### src/rtl/ibuf_mc_ctrl.sv
// Input-buffer controller for one router input port: FIFO of flits with multicast
// route masks, head presented to NPORT arbiters and retired once every destination is served.
module ibuf_mc_ctrl #(
  parameter  int PYLD_W = 23,
  parameter  int NPORT  = 5,
  parameter  int DEPTH  = 4,
  localparam int CNT_W  = $clog2(DEPTH + 1)
) (
  input  logic              clk,
  input  logic              rst_n,
  input  logic              in_vld,
  output logic              in_rdy,
  input  logic [NPORT-1:0]  in_route,
  input  logic [PYLD_W-1:0] in_pyld,
  input  logic              pg_en,
  output logic [NPORT-1:0]  arb_req,
  input  logic [NPORT-1:0]  arb_gnt,
  input  logic [NPORT-1:0]  obuf_rdy,
  output logic [PYLD_W-1:0] out_pyld,
  output logic [CNT_W-1:0]  occ,
  output logic              err_zero_route
);

  localparam int PTR_W = $clog2(DEPTH);
  localparam int ENT_W = NPORT + PYLD_W;

  logic [ENT_W-1:0]  mem_r [DEPTH];
  logic [PTR_W-1:0]  wr_ptr_r;
  logic [PTR_W-1:0]  rd_ptr_r;
  logic [PTR_W-1:0]  rd_nxt_s;
  logic              hs_s;
  logic              push_s;
  logic              zero_s;
  logic              pop_s;
  logic [NPORT-1:0]  served_s;
  logic [NPORT-1:0]  rem_s;
  logic [CNT_W-1:0]  occ_next_s;

  // Handshake decode, per-destination service and next occupancy
  always_comb begin
    hs_s       = in_vld & in_rdy;
    push_s     = hs_s & (|in_route);
    zero_s     = hs_s & ~(|in_route);
    served_s   = arb_req & arb_gnt & obuf_rdy;
    rem_s      = arb_req & ~served_s;
    pop_s      = (occ != {CNT_W{1'b0}}) & (rem_s == {NPORT{1'b0}}) &
                 (arb_req != {NPORT{1'b0}});
    occ_next_s = occ + CNT_W'(push_s) - CNT_W'(pop_s);
    rd_nxt_s   = rd_ptr_r + PTR_W'(1'b1);
  end

  // Storage array; the head entry stays in memory until popped
  always_ff @(posedge clk) begin
    if (push_s) begin
      mem_r[wr_ptr_r] <= {in_route, in_pyld};
    end
  end

  // Pointers, occupancy, upstream ready and zero-route pulse
  always_ff @(posedge clk or negedge rst_n) begin
    if (!rst_n) begin
      wr_ptr_r       <= {PTR_W{1'b0}};
      rd_ptr_r       <= {PTR_W{1'b0}};
      occ            <= {CNT_W{1'b0}};
      in_rdy         <= 1'b0;
      err_zero_route <= 1'b0;
    end else begin
      if (push_s) wr_ptr_r <= wr_ptr_r + PTR_W'(1'b1);
      if (pop_s)  rd_ptr_r <= rd_nxt_s;
      occ            <= occ_next_s;
      // Registered from occ_next so a full buffer can never be overrun
      in_rdy         <= ~pg_en & (occ_next_s < CNT_W'(DEPTH));
      err_zero_route <= zero_s;
    end
  end

  // Head registers: remaining destinations and payload of the oldest flit
  always_ff @(posedge clk or negedge rst_n) begin
    if (!rst_n) begin
      arb_req  <= {NPORT{1'b0}};
      out_pyld <= {PYLD_W{1'b0}};
    end else if (pop_s) begin
      // Next stored entry has priority; a same-cycle push only refills an emptied buffer
      if (occ > CNT_W'(1)) begin
        {arb_req, out_pyld} <= mem_r[rd_nxt_s];
      end else if (push_s) begin
        {arb_req, out_pyld} <= {in_route, in_pyld};
      end else begin
        arb_req <= {NPORT{1'b0}};
      end
    end else if (push_s && (occ == {CNT_W{1'b0}})) begin
      {arb_req, out_pyld} <= {in_route, in_pyld};
    end else begin
      arb_req <= rem_s;
    end
  end

endmodule

### config.mk
export PLATFORM = ihp-sg13g2
export DESIGN_NAME = ibuf_mc_ctrl
export DESIGN_NICKNAME = d
export VERILOG_FILES = /design/src/rtl/ibuf_mc_ctrl.sv
export SDC_FILE = /design/constraint.sdc
export NUM_CORES = 1
export LEC_CHECK = 0
export ABC_AREA = 1
export BUFFER_PORTS_ARGS = -buffer_cell sg13g2_buf_2
export CAP_MARGIN = 10
export CORE_ASPECT_RATIO = 1.2
export CORE_MARGIN = 20
export CORE_UTILIZATION = 45
export DETAILED_ROUTE_END_ITERATION = 7
export PLACE_DENSITY_LB_ADDON = 0.15
export SYNTH_ARGS = -nofsm -noshare
export SYNTH_HDL_FRONTEND = slang
export SYNTH_SLANG_ARGS = --single-unit
### constraint.sdc
create_clock -name clk -period 1.5 [get_ports clk]
set_input_delay 0.3 -clock clk [delete_from_list [all_inputs] [get_ports clk]]
set_output_delay 0.3 -clock clk [all_outputs]
set_load 0.05 [all_outputs]
# Word-level counts from Yosys, hierarchy flattened
# Memory sizes are Yosys's and may differ from the RTL's.
# Index checks and enable logic that the tools add are counted.
# word_totals
reg_bits	37
ramBits	112
input_bits	42
output_inout_bits	33
word_cells	45
memories	1
# op_classes
n_addsub	4
order_cmp	2
eq_ne	1
n_mux	10
bitwise_logic	12
n_reduce_logical	8
# mem_list
name	depth	word_bits	rd	rd_ports_with_merged_regs	wr	line_no	rtl
mem_r	4	28	1	0	1	27	logic [ENT_W-1:0] mem_r [DEPTH];
# ops
op	count
23-bit 2-to-1 mux	4
5-bit 2-to-1 mux	4
5-bit bitwise AND	3
1-bit bitwise AND	6
5-bit zero test	1
5-bit inverter	1
5-bit nonzero test	1
5-bit OR reduction	1
2-bit by 1-bit adder with 2-bit output (second input constant)	2
3-bit by 1-bit adder with 3-bit output	1
3-bit by 1-bit > comparator with 1-bit output (second input constant)	1
3-bit zero test	1
3-bit less-than comparator (second input constant)	1
3-bit by 2-bit != test with 1-bit output (second input constant)	1
3-bit nonzero test	1
3-bit by 1-bit subtractor with 3-bit output	1
1-bit 2-to-1 mux	2
1-bit inverter	2
2-bit AND reduction	1
2-bit nonzero test	1
1-bit logical AND	1

# Logic depth before layout (Yosys ltp)
# Gate-level depths: netlist of run 1.
# depth
ltp_word	10
ltp_mapped	12
mapped_depth_nobuf	12

# Worst setup path after synthesis of run 1
# No wires, ideal clock.
# synth_path
kind	reg2reg
startpoint	register occ[1]
endpoint	register in_rdy
setup_ps	118
arrival_time_ps	1212
t_required_ps	1382
setup_slack_ps	170
stages_incl_launch_ff	11
n_path_buf	0
period_less_slack_ps	1330
cell_sequence	dfrbpq_1 -> nor2_2 -> nand2_2 -> nand2_1 -> nor2_1 -> nand3_1 -> xnor2_1 -> nand2_2 -> nand3_1 -> nand2_2 -> nor2b_2
# synth_between
elab_chain_cells	6
word_cells_on_any_way	7
cone_classes	add/sub (2); order compare (1); bitwise (3); reduce/logical (1)
# synth_rtl
item	line_no	rtl
start, declared	20	output logic [CNT_W-1:0] occ,
start signal, assigned	64	occ <= {CNT_W{1'b0}};
start signal, assigned	70	occ <= occ_next_s;
branches (longest 3 deep; another with 3-bit by 1-bit adder with 3-bit output)	--	
3-bit by 1-bit subtractor with 3-bit output (*)	48	occ_next_s = occ + CNT_W'(push_s) - CNT_W'(pop_s);
net occ_next_s[2]	37	logic [CNT_W-1:0] occ_next_s;
3-bit less-than comparator (*)	72	in_rdy <= ~pg_en & (occ_next_s < CNT_W'(DEPTH));
1-bit bitwise AND (*)	72	
end signal, assigned	72	
end, declared	12	output logic in_rdy,
# Mark *: on every way through the listed nets, which the timed path passes.
# A chain may end at the register's enable or synchronous reset.

# Worst setup path in the final report of run 1
# layout_path
startpoint	register occ[1]
endpoint	register out_pyld[15]
# layout_between
elab_chain_cells	5
word_cells_on_any_way	11
cone_classes	order compare (1); eq/ne (1); mux (2); bitwise (2); reduce/logical (5)
# layout_rtl
item	line_no	rtl
3-bit nonzero test	46	pop_s = (occ != {CNT_W{1'b0}}) & (rem_s == {NPORT{1'b0}}) &
1-bit bitwise AND (2 in a row)	46	
3-bit by 2-bit != test with 1-bit output (no line) or 2-bit nonzero test (tied branches)	--	
2-bit AND reduction (no line)	--	
end signal, assigned	81	out_pyld <= {PYLD_W{1'b0}};
end signal, assigned	85	{arb_req, out_pyld} <= mem_r[rd_nxt_s];
end signal, assigned	87	{arb_req, out_pyld} <= {in_route, in_pyld};
end, declared	19	output logic [PYLD_W-1:0] out_pyld,
# Parallel ways exist; a longest one is shown, timed or not.

==> results by group, run 1 <==
Worst setup path
  • Crit path capture: out_pyld[15]
  • Reg-to-reg critical path startpoint: occ[1]
  • Crit. End Element: flip-flop
  • Crit Path Max Fanout: 8
  • Reg2Reg Depth: 10
  • Kind of critical path: flip-flop to flip-flop
  • Worst setup path start: occ[1]
  • Required @ worst endpoint: 1.74 ns
  • RR Endpoint: out_pyld[15]
  • WP data arrival: 1.59 ns
  • Worst Setup Start Kind: flip-flop
  • Reg-to-reg slack, setup: approximately 0.15 ns

CTS
  • Htree depth: 5
  • CTS Sinks: between 100 and 150
  • Post_cts resized: 0
  • Cts hold-fix bufs: 0
  • CTS Buf Count: 49
  • Setup Fix Bufs, Post-CTS: 0
  • CTS root buf: buf_8
  • Worst-path clk slew: ~0.02 ns
  • CTS Buffer Depth: 3
  • Clk Latency, worst-skew pair: between 0.3 and 0.4 ns
  • CTS tree: built

Layout
  • Post-route insts no fill: 1017
  • Multi-input gate area: roughly 4400 µm²
  • Design Area, Final: ~16000 µm²
  • Number of diodes: 0
  • Fillers: 1463
  • Area Overhead vs Synth: 25.6%
  • Layout cell share with drive strength beyond 1: 0.167
  • Fin util: 0.584
  • Register area: 7300 µm²
  • Final nets: ~1100

Drt
  • WL final: 24200 µm
  • Vias post-DR: approximately 5800
  • Drt initial violations: 221
  • WL/cell: between 20 and 25 µm
  • WL Metal2: approximately 13000 µm
  • WL Metal3: 10400 µm
  • Antenna Nets Post-Route: 0
  • Via-to-Cell Ratio: 5.69
  • DRC viols: 0
  • Metal4 Routed Length: approximately 840 µm
  • Pre-Repair DR Iteration Count: 4

Die
  • I/O pin cnt: between 70 and 80
  • Area of the die: 43000 µm²
  • N_taps: 0
  • Die Y: around 220 µm
  • Rows: 47
  • Die width: between 150 and 200 µm
  • Starting density of the core: 0.465
  • Area of the core: 27000 µm²

Global routing
  • Metal4 Use GR: 0
  • Global Route Metal2 Usage: 0.201
  • Congestion Overflow GR: 0
  • All-Layer GR Usage: 0.0778
  • Largest net degree at the start of global routing: 17
  • Vias in the first global route: about 5900
  • Metal3 Track Usage GR: 0.120
  • First-pass GRT wire length: ~38000 µm
  • Busiest grt layer: Metal2
  • Initial antenna violation count: 0

Yosys
  • Synth top area share: 0.581
  • Dominant cells by area after synthesis: dfrbpq_1 (58%), o21ai_1 (12%), nand2_1 (8.5%)
  • Cell area after synthesis: approximately 13000 µm²
  • Synth warn: 1
  • Syn avg cell area: around 17 µm²
  • Most frequent cell after synthesis: o21ai_1
  • Primary FF master, synth: dfrbpq_1
  • Synth Instances: 727
  • Register area share after synthesis: 0.581
  • Most frequent cells after synthesis: o21ai_1 (161), dfrbpq_1 (149), nand2_1 (147)
  • FF+latch count, synth: around 150
  • Biggest area consumer among synthesized cells: dfrbpq_1
  • Unique cell type count in the Yosys netlist: 29

Timing
  • Worst-Margin Slew: between 0.2 and 0.3 ns
  • Final period util: 0.898
  • Final hold viol count: 0
  • RSZ-0062 raised after global routing: no
  • Fin. max-slew vios: 0
  • Fmax: approximately 740 MHz
  • Clk_skew: about 0.010 ns
  • Setup tns final: 0 ns
  • Worst relative slew slack: 0.886
  • Fin crit period: between 1 and 1.5 ns
  • Final setup fails: 0
  • Pins over their fanout limit: 1

Power and ir drop
  • Switch Pwr: 0.00508 W
  • Total power: between 0.015 and 0.02 W
  • Sw Share: 0.278
  • Int Power: between 0.01 and 0.015 W
  • Leakage: roughly 800 nW
  • Max VDD drop: 0.0302 V
  • Power per cell area: 1160 nW/µm²
  • Sequential power share: 0.474
  • Comb pwr share: 0.276
  • Power share of the clock group: 0.250

Place
  • Placed Cells: 957
  • Placed Area: approximately 14000 µm²
  • I/O Buffers: 74
  • RePlAce Congestion: 0.536
  • Post-DP HPWL: 18300 µm

Worst hold path
  • Worst hold path type: primary input to flip-flop
  • Hold Path Origin: pg_en

Run status
  • Failing checks: max-fanout violations
  • Status: complete, but fails checks

Run
  • Max Cap Violations: 0
[cell type report]
cell class | instances | area share
repair buffers | 170 | 0.0964
clock buffers | 49 | 0.0953
inverters | 37 | 0.0132
flip-flops and latches | 149 | 0.462
tie cells | 112 | 0.0515
multi-input cells | 489 | 0.278
clock inverters | 11 | 0.00379
[metal layers]
layer / share of wire / vias to the layer above
Metal5: 0.00082 / -
Metal4: 0.035 / 2
Metal3: 0.43 / 139
Metal2: 0.54 / 2604
Metal1: - / 3045
[state kept, by name, indices dropped and copies added (netlist names)]
name	cells
in_rdy	1
wr_ptr_r	2
err_zero_route	1
mem_r	112
rd_ptr_r	2
out_pyld	23
occ	3
arb_req	5
[cell usage in the layout (no fill, tap or decap), drive strengths merged]
cell type,instances
nand2b,30
a221oi,24
nand3,11
nand2,153
a21oi,3
a22oi,29
buf,219
tiehi,112
o21ai,161
mux2,3
nor2,40
nor2b,3
xor2,2
nor3,2
and2,23
xnor2,4
inv,48
dfrbpq,149
nor4,1
[stage by stage]
stage / hold slack [ns] / setup WS (ns)
3_3_place_gp: 0.277 / 0.0913
4_1_cts: 0.0922 / 0.124
5_1_grt: 0.100 / 0.00436
2_1_floorplan: 0.268 / 0.170
6_report: 0.112 / 0.153
3_5_place_dp: 0.281 / 0.0345
[power by group through the flow]
stage          Combinational [W]  Sequential [W]  Clock (W)
2_1_floorplan            0.00334         0.00913          0
3_3_place_gp             0.00493         0.00867          0
3_5_place_dp             0.00504         0.00871          0
4_1_cts                  0.00506         0.00868    0.00462
5_1_grt                  0.00561         0.00881    0.00482
6_report                 0.00504         0.00866    0.00456
[cells by family after synthesis]
kind of cell           count (synthesis)  synth area share
flip-flops                           149             0.581
AND/OR/NAND/NOR                      263             0.166
other                                  1          0.000577
multiplexers                           3           0.00433
buffers and inverters                 88            0.0702
XOR/XNOR                               6           0.00693
AO/OA/AOI/OAI                        217             0.172
[worst min path at each step]
stage                              end  slack [ns]  cells after the start
final                           in_rdy        0.11                      3
after global routing            in_rdy        0.10                      3
after CTS                       in_rdy        0.09                      3
after detailed placement   out_pyld[4]        0.28                      2
after global placement    mem_r[1][13]        0.28                      2
after floorplan           mem_r[3][23]        0.27                      2
[worst max-delay path, cell delays in order, from the launching register on]
cell and delay, ns:
dfrbpq_1 0.24, nor2_2 0.09, nand2_2 0.06, nand2_1 0.05
nor2_1 0.10, nand2_2 0.09, a22oi_1 0.13, buf_8 0.13
buf_1 0.16, o21ai_1 0.07, o21ai_1 0.09
(Power assumes the default switching activity.)
==> run 2: changes to the inputs <==
Settings changed: CELL_PAD_IN_SITES_DETAIL_PLACEMENT from default to 0, CELL_PAD_IN_SITES_GLOBAL_PLACEMENT from default to 1.
==> results by group, run 2 (synthesis gave the netlist of run 1 again) <==
Timing
  • Final hold viol count: 0
  • Worst-Margin Slew: 0.300 ns
  • Fmax: between 700 and 800 MHz
  • Worst relative slew slack: 0.880
  • RSZ-0062 raised after global routing: no
  • Pins over their fanout limit: 1
  • Fin crit period: about 1.4 ns
  • Fin. max-slew vios: 0
  • Final setup fails: 0
  • Final period util: 0.909
  • Clk_skew: approximately 0.0043 ns
  • PnR worst setup slack: approximately 0.14 ns
  • Setup tns final: 0 ns

Layout
  • Max reg flops: between 100 and 150
  • Commonest non-fill, non-tap cell in the layout: o21ai_1
  • Final nets: about 1000
  • Layout cell share with drive strength beyond 1: 0.167
  • Largest Register: mem_r
  • Largest registers: mem_r (112), out_pyld (23), arb_req (5)
  • Number of diodes: 0
  • Area Overhead vs Synth: 25.2%
  • Most frequent cells in the layout: o21ai_1 (161), dfrbpq_1 (148), nand2_1 (147)

CTS
  • CTS tree: built
  • CTS Buf Count: 49
  • CTS Sinks: roughly 150
  • Worst-path clk slew: 0.03 ns
  • CTS Buffer Depth: 3
  • CTS root buf: buf_8
  • Htree depth: 5
  • Cts hold-fix bufs: 0
  • Clk Latency, worst-skew pair: roughly 0.37 ns

Global routing
  • Initial antenna violation count: 0
  • Congestion Overflow GR: 0
  • All-Layer GR Usage: 0.0769
  • Vias in the first global route: around 6000
  • First-pass GRT wire length: about 38000 µm
  • Largest net degree at the start of global routing: 17

Drt
  • Pre-Repair DR Iteration Count: 4
  • Antenna Nets Post-Route: 0
  • DRC viols: 0
  • WL final: roughly 24000 µm
  • Drt initial violations: between 200 and 300
  • Vias post-DR: 5661
  • WL/cell: 23.7 µm
  • Via-to-Cell Ratio: 5.58

Worst setup path
  • Worst Setup Start Kind: flip-flop
  • Reg-to-reg critical path startpoint: rd_ptr_r[0]
  • Crit path depth: 6
  • Crit. End Element: flip-flop
  • Crit path max-delay cell type: nor2_1
  • RR Endpoint: out_pyld[12]
  • CP peak stage delay: approximately 0.28 ns
  • Cell repeated most along the worst path: buf_1
  • Required @ worst endpoint: 1.74 ns
  • CP delay by family, top: buffers and inverters
  • Reg2Reg Depth: 6
  • Crit Path Max Fanout: 8
  • Reg-to-reg slack, setup: between 0.1 and 0.15 ns
  • Crit path capture: out_pyld[12]
  • Worst setup path start: rd_ptr_r[0]
  • Worst Path Buf+Inv: 2
  • WP data arrival: approximately 1.6 ns
  • Kind of critical path: flip-flop to flip-flop
  • CP Cell Sequence: buf_1, nor2_1, buf_1, a221oi_1, and2_1, o21ai_1

Die
  • Area of the core: 27000 µm²
  • Starting density of the core: 0.465
  • Die width: 193 µm
  • Rows: 47
  • I/O pin cnt: 75
  • Area of the die: 43000 µm²
  • N_taps: 0
  • Die Y: about 220 µm

Power and ir drop
  • Leakage: 802 nW
  • Max VDD drop: around 0.012 V
  • Int Power: 0.0132 W
  • Power per cell area: between 1000 and 1500 nW/µm²
  • Sequential power share: 0.474
  • Sw Share: 0.278
  • Switch Pwr: 0.00509 W
  • Comb pwr share: 0.277
  • Power share of the clock group: 0.250

Run status
  • Status: complete, but fails checks
  • Failing checks: max-fanout violations

Run
  • Max Cap Violations: 0

Place
  • Dpl ws: 0.0267 ns
  • Post-DP HPWL: approximately 18000 µm
  • RePlAce Congestion: ~0.52
  • I/O Buffers: 74

Worst hold path
  • Worst hold path type: primary input to flip-flop
-- run 2: cell count changes in the layout (fill, tap and decap cells not counted) --
cell / previous run / this run
nor2_1: 36 / 35
dfrbpq_2: 0 / 1
nor2_2: 4 / 5
buf_2: 95 / 93
buf_8: 37 / 34
buf_4: 7 / 9
buf_1: 64 / 65
dfrbpq_1: 149 / 148
-- run 2: power groups by stage --
stage | sequential [W] | combinational [W] | clock, W
after floorplan | 0.00913 | 0.00334 | 0
after global placement | 0.00865 | 0.00488 | 0
after detailed placement | 0.00870 | 0.00499 | 0
after CTS | 0.00867 | 0.00502 | 0.00461
after global routing | 0.00880 | 0.00565 | 0.00480
final | 0.00866 | 0.00506 | 0.00457
-- run 2: timing repair --
action                                  in CTS  in global routing
resized for setup                            0                  5
setup buffers                                0                  2
endpoints found under the setup margin       0                 15
-- run 2: worst min-delay path by stage --
| stage | from | end | slack (ns) | depth (start not counted) |
|---|---|---|---|---|
| after floorplan | mem_r[3][23] | mem_r[3][23] | 0.27 | 2 |
| after global placement | out_pyld[6] | out_pyld[6] | 0.28 | 2 |
| after detailed placement | out_pyld[8] | out_pyld[8] | 0.28 | 2 |
| after CTS | pg_en | in_rdy | 0.09 | 3 |
| after global routing | pg_en | in_rdy | 0.08 | 3 |
| final | pg_en | in_rdy | 0.11 | 3 |
-- run 2: worst register-to-register path, stage by stage (launching register included) --
cell and delay, ns:
dfrbpq_1 0.19, buf_1 0.16, nor2_1 0.28, buf_1 0.24
a221oi_1 0.15, and2_1 0.11, o21ai_1 0.10
-- run 2: routing by layer --
metal | global-route usage | routed length [µm] | up-vias
Metal1 | - | - | 3030
Metal2 | 0.197 | 13400 | 2564
Metal3 | 0.119 | 10300 | 67
Metal4 | 0.000421 | 401 | 0
Metal5 | 0 | 0 | -
-- run 2: final cells by class --
| type | count | area, µm² |
|---|---|---|
| fill | 1471 | 11300 |
| sequential | 149 | 7300 |
| multi-input combinational | 489 | 4390 |
| clock buffer | 49 | 1500 |
| timing repair buffer | 168 | 1470 |
| tie | 112 | 813 |
| inverter | 37 | 209 |
| clock inverter | 11 | 59.9 |
-- run 2: metrics by stage --
step | power, W | hold WS [ns] | instance area (µm²) | std cells | utilization
after floorplan | 0.0125 | 0.268 | 13400 | 838 | -
after global placement | 0.0135 | 0.277 | 14100 | 953 | 0.523
after detailed placement | 0.0137 | 0.281 | 14100 | 953 | 0.523
after CTS | 0.0183 | 0.0905 | 15700 | 1013 | 0.581
after global routing | 0.0192 | 0.0824 | 15700 | 1015 | 0.582
final | 0.0183 | 0.107 | 15700 | 1015 | 0.582
==> run 3: changes to the inputs <==
Settings changed: CORE_UTILIZATION 45 to 25, CTS_CLUSTER_DIAMETER from default to 120.
==> results by group, run 3 (synthesis gave the netlist of run 1 again) <==
Run status
  • Status: complete, but fails checks
  • Failing checks: max-fanout violations

Layout
  • Largest registers: mem_r (112), out_pyld (23), arb_req (5)
  • Max reg flops: roughly 110
  • Fin util: 0.322
  • Commonest non-fill, non-tap cell in the layout: o21ai_1
  • Most frequent cells in the layout: o21ai_1 (161), dfrbpq_1 (149), nand2_1 (146)
  • Final nets: 1055
  • Number of diodes: 0
  • Layout cell share with drive strength beyond 1: 0.186
  • Largest Register: mem_r
  • Area Overhead vs Synth: 26.8%

Die
  • Starting density of the core: 0.254
  • N_taps: 0
  • Rows: 64
  • Area of the die: ~70000 µm²
  • Die width: 245 µm
  • I/O pin cnt: 75
  • Area of the core: just under 50000 µm²
  • Die Y: between 200 and 300 µm

Worst setup path
  • Worst setup path start: occ[2]
  • Crit. End Element: flip-flop
  • WP data arrival: ~1.6 ns
  • Reg-to-reg critical path startpoint: occ[2]
  • Crit Path Max Fanout: 8
  • RR Endpoint: out_pyld[1]
  • Worst Path Buf+Inv: 3
  • Crit path max-delay cell type: dfrbpq_1
  • Reg2Reg Depth: 11
  • CP Cell Sequence: nor2_2, nand2_2, nand2_1, nor2_1, nand2_2, nor2_2, buf_1, buf_1, buf_4, and2_1, o21ai_1
  • Required @ worst endpoint: 1.75 ns
  • Reg-to-reg slack, setup: between 0.1 and 0.15 ns
  • Worst Setup Start Kind: flip-flop
  • CP peak stage delay: roughly 0.22 ns
  • Crit path capture: out_pyld[1]
  • Crit path depth: 11
  • Kind of critical path: flip-flop to flip-flop
  • CP delay by family, top: simple AND/OR/NAND/NOR gates

Drt
  • Metal4 Routed Length: 112 µm
  • Pre-Repair DR Iteration Count: 4
  • WL Metal2: approximately 14000 µm
  • DRC viols: 0
  • WL Metal3: 12300 µm
  • Drt initial violations: 158
  • WL/cell: roughly 26 µm
  • Antenna Nets Post-Route: 0
  • Vias post-DR: about 5400
  • Via-to-Cell Ratio: 5.30
  • WL final: 26600 µm

Timing
  • Final setup fails: 0
  • Fmax: 740 MHz
  • Worst-Margin Slew: 0.273 ns
  • RSZ-0062 raised after global routing: yes
  • Pins over their fanout limit: 1
  • Final hold viol count: 0
  • Fin crit period: 1.35 ns
  • Final period util: 0.901
  • Fin. max-slew vios: 0
  • Worst relative slew slack: 0.891
  • Clk_skew: roughly 0.011 ns

CTS
  • CTS tree: built
  • CTS root buf: buf_8
  • Cts hold-fix bufs: 0
  • CTS Buf Count: around 50
  • Htree depth: 5
  • CTS Buffer Depth: 3
  • Clk Latency, worst-skew pair: approximately 0.38 ns
  • Worst-path clk slew: 0.03 ns
  • CTS Sinks: 149

Worst hold path
  • Worst hold path type: primary input to flip-flop
  • Hold Path Origin: pg_en

Global routing
  • Initial antenna violation count: 0
  • All-Layer GR Usage: 0.0517
  • Vias in the first global route: roughly 6000
  • First-pass GRT wire length: 40500 µm
  • Largest net degree at the start of global routing: 17
  • Congestion Overflow GR: 0

Power and ir drop
  • Power per cell area: between 1000 and 1500 nW/µm²
  • Total power: between 0.015 and 0.02 W
  • Max VDD drop: about 0.021 V
  • Leakage: approximately 2200 nW

Place
  • RePlAce Congestion: 0.494
  • I/O Buffers: 74
  • Post-DP HPWL: between 20000 and 25000 µm

Run
  • Max Cap Violations: 0
## run 3: worst min-delay path by stage
stage | to | slack [ns] | depth (start not counted)
2_1_floorplan | mem_r[3][23] | 0.27 | 2
3_3_place_gp | out_pyld[3] | 0.28 | 2
3_5_place_dp | out_pyld[3] | 0.28 | 2
4_1_cts | in_rdy | 0.07 | 3
5_1_grt | in_rdy | 0.06 | 3
6_report | in_rdy | 0.11 | 3
## run 3: stage by stage
step	cell area (µm²)	std cells	setup TNS, ns	hold slack, ns	setup WS (ns)
after floorplan	13400	838	0	0.268	0.170
after global placement	14300	961	-2.62	0.277	-0.189
after detailed placement	14300	961	-3.12	0.281	-0.193
after CTS	15900	1021	0	0.0713	0.0897
after global routing	15900	1022	-0.0174	0.0623	-0.0174
final	15900	1022	0	0.106	0.148
## run 3: metal layers
layer | up-vias | share of wire | track usage
Metal1 | 3066 | - | -
Metal4 | 0 | 0.0042 | 0
Metal3 | 22 | 0.46 | 0.0897
Metal2 | 2331 | 0.53 | 0.120
Metal5 | - | 0 | 0
## run 3: final cells by class
class	count	area (µm²)
Clock buffer	49	1500
Clock inverter	11	59.9
Sequential cell	149	7300
Inverter	37	209
Tie cell	112	813
Fill cell	3325	33500
Multi-Input combinational cell	489	4390
Timing Repair Buffer	175	1670
## run 3: worst min-delay path, cell delays in order
cell and delay (ns):
buf_2 0.05, inv_1 0.03, nor2b_2 0.07
## run 3: report_power, final
part           internal, W  switching (W)
clock network      0.00318        0.00142
logic              0.00219        0.00314
registers          0.00802       0.000614
total               0.0134        0.00517
## run 3: repair_timing
action / CTS / global route
gates resized for setup: 1 / 5
setup buffers: 0 / 1
endpoints found under the setup margin: 9 / 5
pin swaps: 0 / 1
